$ cat config.mk
export PLATFORM = asap7
export DESIGN_NAME = hazard_ctrl
export DESIGN_NICKNAME = d
export VERILOG_FILES = /design/src/rtl/hazard_ctrl.sv
export SDC_FILE = /design/constraint.sdc
export NUM_CORES = 1
export LEC_CHECK = 0
export ABC_AREA = 0
export BUFFER_PORTS_ARGS = -buffer_cell BUFx4_ASAP7_75t_R
export CORE_MARGIN = 1
export CORE_UTILIZATION = 52
export CORNER = BC
export CTS_CLUSTER_SIZE = 12
export DETAILED_ROUTE_END_ITERATION = 12
export PLACE_DENSITY = 0.78
export SLEW_MARGIN = 20
export SYNTH_ARGS = -nofsm -noshare
export SYNTH_HDL_FRONTEND = slang
export SYNTH_SLANG_ARGS = --single-unit
$ cat constraint.sdc
# times in ps, capacitances in fF
create_clock -name clk -period 340 [get_ports clk]
set_input_delay 17 -clock clk [delete_from_list [all_inputs] [get_ports clk]]
set_output_delay 17 -clock clk [all_outputs]
set_load 0.5 [all_outputs]
$ cat src/rtl/hazard_ctrl.sv
// Hazard controller for the five-stage core: shadows the E/M/W control bits and derives
// stall/flush/freeze enables, E-stage forwarding selects and saturating event counters.
module hazard_ctrl #(
    parameter int REG_AW = 5,
    parameter int CNT_W  = 16
) (
    input  logic              clk,
    input  logic              rst,
    input  logic [REG_AW-1:0] rs1_d,
    input  logic [REG_AW-1:0] rs2_d,
    input  logic              uses_rs1_d,
    input  logic              uses_rs2_d,
    input  logic [REG_AW-1:0] rd_d,
    input  logic              reg_we_d,
    input  logic              memory_read_d,
    input  logic              memory_we_d,
    input  logic              take_e,
    input  logic              mem_ready,
    output logic              stall_f,
    output logic              stall_d,
    output logic              flush_d,
    output logic              flush_e,
    output logic              freeze,
    output logic [1:0]        fwd_a_e,
    output logic [1:0]        fwd_b_e,
    output logic [CNT_W-1:0]  stall_cnt,
    output logic [CNT_W-1:0]  flush_cnt
);

    localparam logic [CNT_W-1:0] CNT_ONE = 1;

    logic              r_e_valid, r_e_we, r_e_mr, r_e_mw;
    logic [REG_AW-1:0] r_e_rd, r_e_rs1, r_e_rs2;
    logic              r_m_valid, r_m_we, r_m_mr, r_m_mw;
    logic [REG_AW-1:0] r_m_rd;
    logic              r_w_valid, r_w_we, r_w_mr, r_w_mw;
    logic [REG_AW-1:0] r_w_rd;
    logic [CNT_W-1:0]  r_stall_cnt, r_flush_cnt;

    logic w_mem_busy, w_load_use, w_m_fwd_ok, w_w_fwd_ok, w_unused;

    // W keeps the memory bits for symmetry with the datapath; nothing downstream reads them.
    assign w_unused = &{1'b0, r_w_mr, r_w_mw};

    assign w_mem_busy = (r_m_mr | r_m_mw) & r_m_valid & ~mem_ready;
    assign w_load_use = r_e_valid & r_e_mr & (r_e_rd != '0) &
                        ((uses_rs1_d & (rs1_d == r_e_rd)) | (uses_rs2_d & (rs2_d == r_e_rd)));

    // A load result is not available in M yet, so M only forwards ALU results.
    assign w_m_fwd_ok = r_m_valid & r_m_we & ~r_m_mr & (r_m_rd != '0);
    assign w_w_fwd_ok = r_w_valid & r_w_we & (r_w_rd != '0);

    function automatic logic [1:0] fwd_sel(input logic [REG_AW-1:0] rs,
                                           input logic m_ok, input logic [REG_AW-1:0] m_rd,
                                           input logic w_ok, input logic [REG_AW-1:0] w_rd);
        if (m_ok && (m_rd == rs))      return 2'b10;
        else if (w_ok && (w_rd == rs)) return 2'b01;
        else                           return 2'b00;
    endfunction

    always_comb begin
        stall_f = 1'b0;
        stall_d = 1'b0;
        flush_d = 1'b0;
        flush_e = 1'b0;
        freeze  = 1'b0;
        fwd_a_e = 2'b00;
        fwd_b_e = 2'b00;
        if (!rst) begin
            // A frozen E keeps take_e stable, so the branch flush simply waits for release.
            if (w_mem_busy) begin
                freeze  = 1'b1;
                stall_f = 1'b1;
                stall_d = 1'b1;
            end else if (take_e) begin
                flush_d = 1'b1;
                flush_e = 1'b1;
            end else if (w_load_use) begin
                stall_f = 1'b1;
                stall_d = 1'b1;
                flush_e = 1'b1;
            end
            fwd_a_e = fwd_sel(r_e_rs1, w_m_fwd_ok, r_m_rd, w_w_fwd_ok, r_w_rd);
            fwd_b_e = fwd_sel(r_e_rs2, w_m_fwd_ok, r_m_rd, w_w_fwd_ok, r_w_rd);
        end
    end

    always_ff @(posedge clk or posedge rst) begin
        if (rst) begin
            r_e_valid <= 1'b0; r_e_we <= 1'b0; r_e_mr <= 1'b0; r_e_mw <= 1'b0;
            r_e_rd    <= '0;   r_e_rs1 <= '0;  r_e_rs2 <= '0;
            r_m_valid <= 1'b0; r_m_we <= 1'b0; r_m_mr <= 1'b0; r_m_mw <= 1'b0; r_m_rd <= '0;
            r_w_valid <= 1'b0; r_w_we <= 1'b0; r_w_mr <= 1'b0; r_w_mw <= 1'b0; r_w_rd <= '0;
        end else if (!w_mem_busy) begin
            r_w_valid <= r_m_valid; r_w_we <= r_m_we; r_w_mr <= r_m_mr;
            r_w_mw    <= r_m_mw;    r_w_rd <= r_m_rd;
            r_m_valid <= r_e_valid; r_m_we <= r_e_we; r_m_mr <= r_e_mr;
            r_m_mw    <= r_e_mw;    r_m_rd <= r_e_rd;
            if (flush_e) begin
                r_e_valid <= 1'b0; r_e_we <= 1'b0; r_e_mr <= 1'b0; r_e_mw <= 1'b0;
                r_e_rd    <= '0;   r_e_rs1 <= '0;  r_e_rs2 <= '0;
            end else begin
                r_e_valid <= 1'b1;
                r_e_we    <= reg_we_d;
                r_e_mr    <= memory_read_d;
                r_e_mw    <= memory_we_d;
                r_e_rd    <= rd_d;
                r_e_rs1   <= uses_rs1_d ? rs1_d : '0;
                r_e_rs2   <= uses_rs2_d ? rs2_d : '0;
            end
        end
    end

    always_ff @(posedge clk or posedge rst) begin
        if (rst) begin
            r_stall_cnt <= '0;
            r_flush_cnt <= '0;
        end else begin
            if (stall_d && !freeze && (r_stall_cnt != '1))
                r_stall_cnt <= r_stall_cnt + CNT_ONE;
            if (flush_d && (r_flush_cnt != '1))
                r_flush_cnt <= r_flush_cnt + CNT_ONE;
        end
    end

    assign stall_cnt = r_stall_cnt;
    assign flush_cnt = r_flush_cnt;

endmodule

==> flow_summary.json, run 1 <==
{
  "worstPathRequired_ps": 323,
  "die_area_sq_um": 144,
  "coreArea_sq_um": 96.6,
  "max_cap_violations": 0,
  "gp_congestion": 0.566,
  "design_area_sq_um": 67.6,
  "fp-row-count": 36,
  "cp.arrival_ps": 244,
  "cts.repair.resized": 0,
  "holdWs_ps": 3.76,
  "ir_drop_v": 0.00556,
  "grt_pass1_vias": 3568,
  "synth_area_leader_cell": "DFFASRHQNx1",
  "cp_top_family": "flip-flops",
  "layout_setup_ws_ps": 78.7,
  "start_util": 0.539,
  "p_per_area_nw_per_um2": 16800,
  "io-pin-count": 65,
  "p_total_mw": 1.13,
  "cp_num_buf_inv": 1,
  "period_share": 0.768,
  "layout-drive-gt1-share": 0.399,
  "ant_nets": 0,
  "cts_sinks": 67,
  "synth.most_common_cell": "DFFASRHQNx1",
  "drv_slew": 0,
  "dpl.hpwl_um": 730,
  "cts_inserted_buffers": 9,
  "instances_no_fill": 581,
  "start_kind": "flip-flop",
  "grt_start_max_net_pins": 49,
  "leakagePower_nw": 36.2,
  "synth-main-ff-cell": "DFFASRHQNx1",
  "drt-total-wl_um": 997,
  "slew_headroom": 0.624,
  "syn2layout_area_growth_pct": 29.8,
  "io_buffers": 64,
  "cts_root_buf": "BUFx2",
  "synthTopCellsByCount": "DFFASRHQNx1, INVx1, XNOR2x2",
  "drt_iter0_markers": 71,
  "dr.pass1.iters": 4,
  "diodes": 0,
  "end_kind": "output pin",
  "clk_pin_slew_ps": 24,
  "ys_ff_latch": 67,
  "placed_cells": 527,
  "crit_chain": "XOR2x2, AND4x1, AO22x1, AO21x1, AND3x1, BUFx4",
  "fmaxAchievable_mhz": 3830,
  "cts_tree": "done",
  "via_per_inst": 6.35,
  "drc": 0,
  "yosys-top-cells-area": "DFFASRHQNx1, XNOR2x2, XOR2x2",
  "fp.dieW_um": 12.0,
  "setup_tns_ps": 0,
  "crit_type": "reg2out",
  "async_flop_share": 1.00,
  "dp_slack_ps": 104,
  "rsz0062_at_grt": "no",
  "setup_viol_count_final": 0,
  "hold_viol_final": 0,
  "clockBufferDepth": 2,
  "critPathMaxStageDelay_ps": 57,
  "vias": 3692,
  "hp-class": "in2reg",
  "clock_skew_ps": 4.21,
  "fillers": 483,
  "worst_pin_slew_ps": 120,
  "dieHeight_um": 12.0,
  "htreeDepth": 3,
  "synth_area_sq_um": 52.1,
  "grt_pass1_wl_mm": 1.65,
  "synth.distinct_cells": 29,
  "insertion_delay_ps": 47,
  "final_core_util": 0.700,
  "synth_top_cell_area_share": 0.488,
  "syn_area_per_cell_sq_um": 0.156,
  "synth-seq-area-share": 0.488,
  "crit_fanout": 5,
  "status": "finished, final reports clean",
  "yosys_warnings": 1,
  "wl_per_cell_um": 1.72,
  "layout.nets": 529,
  "grt.overflow.total": 0,
  "dpl_cell_area_sq_um": 63.0,
  "postSynthCellCount": 333,
  "min_period_ps": 261,
  "gr-usage-all-layers": 0.0862,
  "crit_slowest_cell": "DFFASRHQNx1"
}
[per-layer routing]
metal	track usage	wire (um)
M7	0	0
M6	0	0
M5	0.0398	51
M4	0.0231	78
M3	0.170	492
M2	0.192	375
[report_power, final]
| part | leakage, nW | internal, mW | switching [mW] |
|---|---|---|---|
| registers | 7.63 | 0.361 | 0.112 |
| logic | 27.2 | 0.277 | 0.164 |
| clock network | 1.36 | 0.111 | 0.107 |
| total | 36.2 | 0.749 | 0.383 |
[worst register-to-register path, stage delays in order, from the launching register on]
cell and delay (ps):
DFFASRHQNx1 57, XOR2x2 30, AND4x1 21, AO22x1 28, AO21x1 25, AOI21x1 31
AO32x1 42, BUFx2 14
[logic make-up (layout without fill, tap and decap cells)]
logic type | after synthesis | after routing | share of synthesized area
AOI/OAI and AO/OA | 56 | 56 | 0.129
and+or+nand+nor | 95 | 95 | 0.173
buffers and inverters | 66 | 176 | 0.0616
xor gates and xnor gates | 48 | 48 | 0.149
DFF | 67 | 67 | 0.488
other | 1 | 67 | 0.000840
[cells in the final DEF (no fill, tap or decap), types with 7 or more instances in the layout]
cell / netlist / layout
DFFASRHQNx1: 67 / 67
TIEHIx1: 1 / 67
BUFx4: 0 / 64
INVx1: 56 / 55
BUFx2: 8 / 48
XNOR2x2: 28 / 28
OR3x1: 20 / 20
XOR2x2: 17 / 17
AND2x2: 15 / 15
OA21x2: 14 / 14
NAND2x1: 14 / 14
OR4x1: 12 / 12
AO32x1: 10 / 10
AO22x1: 9 / 9
AOI21x1: 9 / 9
NOR2x1: 9 / 9
OR5x1: 7 / 7
[timing repair]
item,in CTS,in global routing
endpoints found under the setup margin,0,0
hold buffers,39,0
endpoints found under the hold margin,42,0
setup buffers,0,0
[flip-flops by register name (all words and copies together) (netlist names), 5 cells and up]
signal / flops
flush_cnt: 16
stall_cnt: 16
r_e_rd: 5
r_e_rs1: 5
r_e_rs2: 5
r_m_rd: 5
r_w_rd: 5
[final timing paths]
kind / endpoint / slack [ps] / cells past startpoint / start
min in group asynchronous: stall_cnt[0] / 10 / 3 / rst
worst max-delay path: flush_e / 79 / 6 / r_e_rd[2]
worst max register to register: r_e_rs2[0] / 90 / 7 / r_e_rd[2]
worst min register to register: r_m_valid / 39 / 1 / r_e_valid
worst min-delay path: r_e_rs2[1] / 4 / 3 / uses_rs2_d
max in group asynchronous: flush_cnt[2] / 238 / 4 / rst
[area by class of cell]
class / count / area, sq um / share of cell area
tie cells: 67 / 2.93 / 0.0434
multi-input cells: 199 / 23.4 / 0.347
flip-flops and latches: 67 / 25.4 / 0.376
clock buffers: 13 / 1.53 / 0.0227
inverters: 56 / 2.46 / 0.0365
repair buffers: 105 / 9.55 / 0.141
clock inverters: 2 / 0.175 / 0.00259
well taps: 72 / 2.10 / 0.0311
No activity file was read; power rests on OpenSTA's default activity.
==> run 2: changes to the inputs <==
--- a/config.mk
+++ b/config.mk
@@ -5,14 +5,14 @@
 export SDC_FILE = /design/constraint.sdc
 export NUM_CORES = 1
 export LEC_CHECK = 0
-export ABC_AREA = 0
+export ABC_AREA = 1
 export BUFFER_PORTS_ARGS = -buffer_cell BUFx4_ASAP7_75t_R
 export CORE_MARGIN = 1
-export CORE_UTILIZATION = 52
+export CORE_UTILIZATION = 59
 export CORNER = BC
 export CTS_CLUSTER_SIZE = 12
 export DETAILED_ROUTE_END_ITERATION = 12
-export PLACE_DENSITY = 0.78
+export PLACE_DENSITY = 0.83
 export SLEW_MARGIN = 20
 export SYNTH_ARGS = -nofsm -noshare
 export SYNTH_HDL_FRONTEND = slang
==> constraint.sdc (replaced) <==
# times in ps, capacitances in fF
create_clock -name clk -period 270 [get_ports clk]
set_input_delay 13.5 -clock clk [delete_from_list [all_inputs] [get_ports clk]]
set_output_delay 13.5 -clock clk [all_outputs]
set_load 0.5 [all_outputs]
==> run 2 against run 1 <==
Sequential share of layout area shrank 6.0 points. Non-clock buffer count grew 16. Design area grew 19%. Largest power group is now combinational cells. Clock power grew 9.2%. Clock-buffer cell count is the same. Critical endpoint unchanged. Critical path depth grew 1. Register-to-register slack lost 66 ps. Synthesized cell count grew 35%. Final cell count grew 23%. Combinational power grew 55%. Die area grew 7.7%. Worst hold slack gained 1.2 ps.
==> flow_summary.json, run 2 <==
{
  "grt_pass1_vias": 4281,
  "vias": 4364,
  "p_total_mw": 1.50,
  "crit_chain": "NAND2x1, NAND2x1, BUFx6f, INVx1, BUFx3, NOR3x1, BUFx4",
  "drc": 0,
  "critPathMaxStageDelay_ps": 52,
  "insertion_delay_ps": 46,
  "path_common_cell": "NAND2x1",
  "ir_drop_v": 0.00703,
  "grt_start_max_net_pins": 71,
  "ys_ff_latch": 67,
  "synth-main-ff-cell": "DFFASRHQNx1",
  "gp_congestion": 0.534,
  "async_flop_share": 1.00,
  "start_kind": "flip-flop",
  "diodes": 0,
  "cp.arrival_ps": 238,
  "setup_tns_ps": 0,
  "synth.most_common_cell": "DFFASRHQNx1",
  "synth-seq-area-share": 0.394,
  "htreeDepth": 3,
  "start_util": 0.603,
  "max_cap_violations": 0,
  "yosys_warnings": 1,
  "placed_cells": 646,
  "layout-drive-gt1-share": 0.352,
  "synthTopCellsByCount": "DFFASRHQNx1, OAI21x1, INVx1",
  "io_buffers": 64,
  "clock_skew_ps": 3.79,
  "use_m3": 0.214,
  "via_per_inst": 6.13,
  "syn_area_per_cell_sq_um": 0.143,
  "clockBufferDepth": 2,
  "drt_iter0_markers": 65,
  "synth_area_leader_cell": "DFFASRHQNx1",
  "worst_pin_slew_ps": 164,
  "gr-usage-all-layers": 0.0981,
  "dr_wl_m4_um": 99,
  "slew_headroom": 0.487,
  "dr.pass1.iters": 2,
  "crit_fanout": 46,
  "drt-total-wl_mm": 1.18,
  "cts_root_buf": "BUFx2",
  "holdWs_ps": 4.96,
  "grt_pass1_wl_mm": 1.96,
  "coreArea_sq_um": 107,
  "grt.overflow.total": 0,
  "busiest_layer": "M3",
  "die_area_sq_um": 155,
  "crit_slowest_cell": "DFFASRHQNx1",
  "layout.nets": 657,
  "io-pin-count": 65,
  "drv_slew": 0,
  "synth.distinct_cells": 35,
  "period_share": 0.933,
  "hold_viol_final": 0,
  "synth_area_sq_um": 64.5,
  "cts_inserted_buffers": 9,
  "synth_top_cell_area_share": 0.394,
  "end_kind": "output pin",
  "clk_pin_slew_ps": 24,
  "hp-class": "in2reg",
  "syn2layout_area_growth_pct": 24.6,
  "wl_m2_um": 398,
  "wl_per_cell_um": 1.65,
  "wl_m3_um": 635,
  "grt_use_m2": 0.206,
  "cts_sinks": 67,
  "fp-row-count": 38,
  "status": "finished, final reports clean",
  "fp.dieW_um": 12.5,
  "grt_use_m4": 0.0309,
  "dieHeight_um": 12.5,
  "instances_no_fill": 712,
  "fmaxAchievable_mhz": 3970,
  "cts.repair.resized": 0,
  "rsz0062_at_grt": "no",
  "setup_viol_count_final": 0,
  "leakagePower_nw": 43.5,
  "yosys-top-cells-area": "DFFASRHQNx1, OAI21x1, NAND2x1",
  "worstPathRequired_ps": 257,
  "final_cell_mix": "DFFASRHQNx1, TIEHIx1, BUFx4",
  "ant_nets": 0,
  "p_per_area_nw_per_um2": 18700,
  "dpl.hpwl_um": 879,
  "min_period_ps": 252,
  "postSynthCellCount": 450,
  "cts_tree": "done",
  "crit_type": "reg2out"
}
-- run 2: changes by cell type in the layout (fill, tap and decap cells not counted), moves of 14 or more --
cell	delta
NAND2x1	+40
NOR2x1	+36
OR3x1	-20
AO21x1	+20
BUFx2	+14
OAI21x1	+54
-- run 2: routing by layer --
layer / share of wire / vias to the layer above
M1: - / 1687
M2: 0.34 / 2397
M3: 0.54 / 233
M4: 0.084 / 47
M5: 0.038 / 0
M6: 0 / 0
M7: 0 / -
-- run 2: worst max-delay path, delay by kind of cell (launching register included) --
kind,cells,cell delay [ps]
and+or+nand+nor,3,44
buffers and inverters,4,86
DFF,1,52
-- run 2: cell families after synthesis --
kind of cell              count (synthesis)  synth area share
other                                     1          0.000678
buffers and inverters                    83            0.0723
xor gates and xnor gates                 45             0.113
and+or+nand+nor                         161             0.262
AOI/OAI and AO/OA                        93             0.158
DFF                                      67             0.394
-- run 2: worst paths after layout --
check,to,depth (start not counted),slack (ps),from
hold / removal,r_e_mr,5,5,memory_read_d
min in group asynchronous,stall_cnt[1],3,22,rst
hold reg to reg,flush_cnt[14],1,39,flush_cnt[14]
max in group asynchronous,flush_cnt[15],3,208,rst
setup / recovery,flush_e,7,18,r_m_mw
setup reg to reg,r_e_rs1[0],10,24,r_e_rd[1]
-- run 2: layout make-up --
type	instances	area, sq um
clock buffer	13	1.31
clock inverter	1	0.0875
fill	524	26.6
inverter	68	3.13
multi-input combinational	299	34.4
sequential	67	25.4
tap	76	2.22
tie	67	2.93
timing repair buffer	121	10.9
-- run 2: power breakdown --
group	switching (mW)	internal, mW
Clock	0.129	0.109
Sequential	0.135	0.447
Combinational	0.306	0.377
-- run 2: stage by stage --
step,utilization,cell area (sq um),setup WS [ps]
4_1_cts,0.750,80.2,22.6
5_1_grt,0.752,80.4,7.25
2_1_floorplan,-,67.4,20.9
3_3_place_gp,0.703,75.2,41.2
6_report,0.752,80.4,18.1
3_5_place_dp,0.703,75.2,36.2
-- run 2: repair_timing --
item | in CTS | in global routing
hold buffers | 50 | 2
hold endpoints to repair | 18 | 3
setup buffers | 0 | 0
==> run 3: changes to the inputs <==
--- a/config.mk
+++ b/config.mk
@@ -8,11 +8,11 @@
 export ABC_AREA = 1
 export BUFFER_PORTS_ARGS = -buffer_cell BUFx4_ASAP7_75t_R
 export CORE_MARGIN = 1
-export CORE_UTILIZATION = 59
+export CORE_UTILIZATION = 53
 export CORNER = BC
 export CTS_CLUSTER_SIZE = 12
 export DETAILED_ROUTE_END_ITERATION = 12
-export PLACE_DENSITY = 0.83
+export PLACE_DENSITY = 0.78
 export SLEW_MARGIN = 20
 export SYNTH_ARGS = -nofsm -noshare
 export SYNTH_HDL_FRONTEND = slang
==> constraint.sdc (replaced) <==
# times in ps, capacitances in fF
create_clock -name clk -period 218 [get_ports clk]
set_input_delay 10.9 -clock clk [delete_from_list [all_inputs] [get_ports clk]]
set_output_delay 10.9 -clock clk [all_outputs]
set_load 0.5 [all_outputs]
==> run 3 against run 2 <==
The run now ends with setup timing unresolved. Critical path type unchanged. Clock-buffer cell count increased by 2. Flip-flop and latch count unchanged. Global-route usage fell by 0.47 points. Largest power group unchanged.
==> flow_summary.json, run 3 (synthesis results as in run 2) <==
{
  "crit_type": "reg2out",
  "layout-drive-gt1-share": 0.398,
  "worstPathRequired_ps": 207,
  "fp.dieW_um": 13.0,
  "clockBufferDepth": 2,
  "min_period_ps": 223,
  "combPwrFrac": 0.493,
  "grt.overflow.total": 0,
  "layout_setup_ws_ps": -4.90,
  "hp-class": "in2reg",
  "leakagePower_nw": 49.3,
  "start_util": 0.545,
  "status": "finished, violations left",
  "worst_pin_slew_ps": 163,
  "gr-usage-all-layers": 0.0935,
  "fmaxAchievable_mhz": 4490,
  "htreeDepth": 3,
  "swShare": 0.361,
  "p_total_mw": 2.04,
  "ant_nets": 0,
  "max_cap_violations": 0,
  "hold_viol_final": 0,
  "via_per_inst": 6.08,
  "io-pin-count": 65,
  "p_per_area_nw_per_um2": 24000,
  "gp_congestion": 0.525,
  "clock_skew_ps": 2.53,
  "drt-total-wl_mm": 1.23,
  "rsz0062_at_grt": "yes",
  "slew_headroom": 0.490,
  "wl_m2_um": 453,
  "layout_commonest_cell": "BUFx4",
  "final_cell_mix": "BUFx4, DFFASRHQNx1, TIEHIx1",
  "crit_fanout": 3,
  "clk_pin_slew_ps": 16,
  "period_share": 1.02,
  "drv_slew": 0,
  "drt_iter0_markers": 68,
  "vias": 4607,
  "grt_pass1_wl_mm": 2.04,
  "grt_pass1_vias": 4370,
  "coreArea_sq_um": 118,
  "grt_start_max_net_pins": 55,
  "dpl.hpwl_um": 842,
  "dieHeight_um": 13.0,
  "start_kind": "flip-flop",
  "cts_sinks": 67,
  "dpl_cell_area_sq_um": 76.4,
  "drc": 0,
  "dr_wl_m4_um": 114,
  "fp-row-count": 40,
  "cts_root_buf": "BUFx4",
  "io_buffers": 64,
  "wl_m3_um": 620,
  "die_area_sq_um": 170,
  "diodes": 0,
  "design_area_sq_um": 85.1,
  "setup_viol_count_final": 5,
  "insertion_delay_ps": 46,
  "pwr-share-seq": 0.340,
  "holdWs_ps": 3.31,
  "cts_inserted_buffers": 9,
  "dr.pass1.iters": 4,
  "power_switching_mw": 0.737,
  "layout.nets": 697,
  "wl_per_cell_um": 1.62,
  "p_int_mw": 1.31,
  "cp.arrival_ps": 212,
  "cts_tree": "done",
  "end_kind": "output pin",
  "violations": "setup timing",
  "syn2layout_area_growth_pct": 32.0,
  "p_clk_frac": 0.167,
  "ir_drop_v": 0.0136
}
run 3: changes by cell type in the layout (fill, tap and decap cells not counted), moves of 2 or more:
cell	before	now
BUFx6f	2	7
BUFx4	64	69
BUFx3	3	37
BUFx4f	0	5
NAND2x2	5	7
BUFx2	62	53
run 3: repair_timing:
item | 4_1_cts | 5_1_grt
hold buffers | 50 | 0
gates cloned | 2 | 2
endpoints found under the setup margin | 7 | 33
resized for setup | 9 | 11
endpoints found under the hold margin | 31 | 0
setup buffers | 18 | 8
pin swaps | 12 | 20
run 3: final timing paths:
path                               start             to  slack, ps  cells past startpoint
max in group asynchronous            rst   stall_cnt[4]        123                      5
setup / recovery               r_e_rd[3]        flush_e         -5                      9
setup reg to reg               r_e_rd[3]   stall_cnt[0]         -1                     11
hold reg to reg            flush_cnt[14]  flush_cnt[14]         39                      1
min in group asynchronous            rst  flush_cnt[14]          4                      4
hold / removal                  reg_we_d         r_e_we          3                      5
run 3: critical path: stages (launching register included):
cell	delay [ps]
DFFASRHQNx1	48
BUFx3	19
INVx2	8
NAND2x1	9
AOI21x1	9
NAND3x1	16
AOI21x1	17
NOR2x2	12
NOR3x1	11
BUFx4f	15
run 3: final cells by class:
class | instances | area (sq um)
well taps | 80 | 2.33
flip-flops and latches | 67 | 25.4
multi-input cells | 300 | 34.7
fillers | 579 | 33.3
clock buffers | 15 | 1.66
clock inverters | 1 | 0.0729
tie cells | 67 | 2.93
repair buffers | 160 | 14.8
inverters | 68 | 3.18
run 3: per-layer routing:
layer | GRT usage | part of all wire | up-vias
M2 | 0.211 | 0.37 | 2533
M4 | 0.0276 | 0.093 | 46
M6 | 0 | 0 | 0
M7 | 0 | 0 | -
M5 | 0.0310 | 0.033 | 0
M1 | - | - | 1767
M3 | 0.190 | 0.50 | 261
run 3: power groups by stage:
stage	Combinational, mW	Clock (mW)	Sequential (mW)
detailed placement	0.851	0	0.723
global placement	0.845	0	0.719
floorplan	0.675	0	0.711
global route	1.05	0.357	0.705
CTS	0.973	0.343	0.697
finish	1.01	0.341	0.695
run 3: per-stage QoR:
step	utilization	TNS, ps	worst slack (ps)	std cells
6_report	0.719	-14.3	-4.90	758
5_1_grt	0.719	-103	-9.95	758
4_1_cts	0.708	-39.0	-6.25	748
3_5_place_dp	0.646	0	4.77	662
3_3_place_gp	0.646	0	7.25	662
2_1_floorplan	-	-23.7	-2.63	516
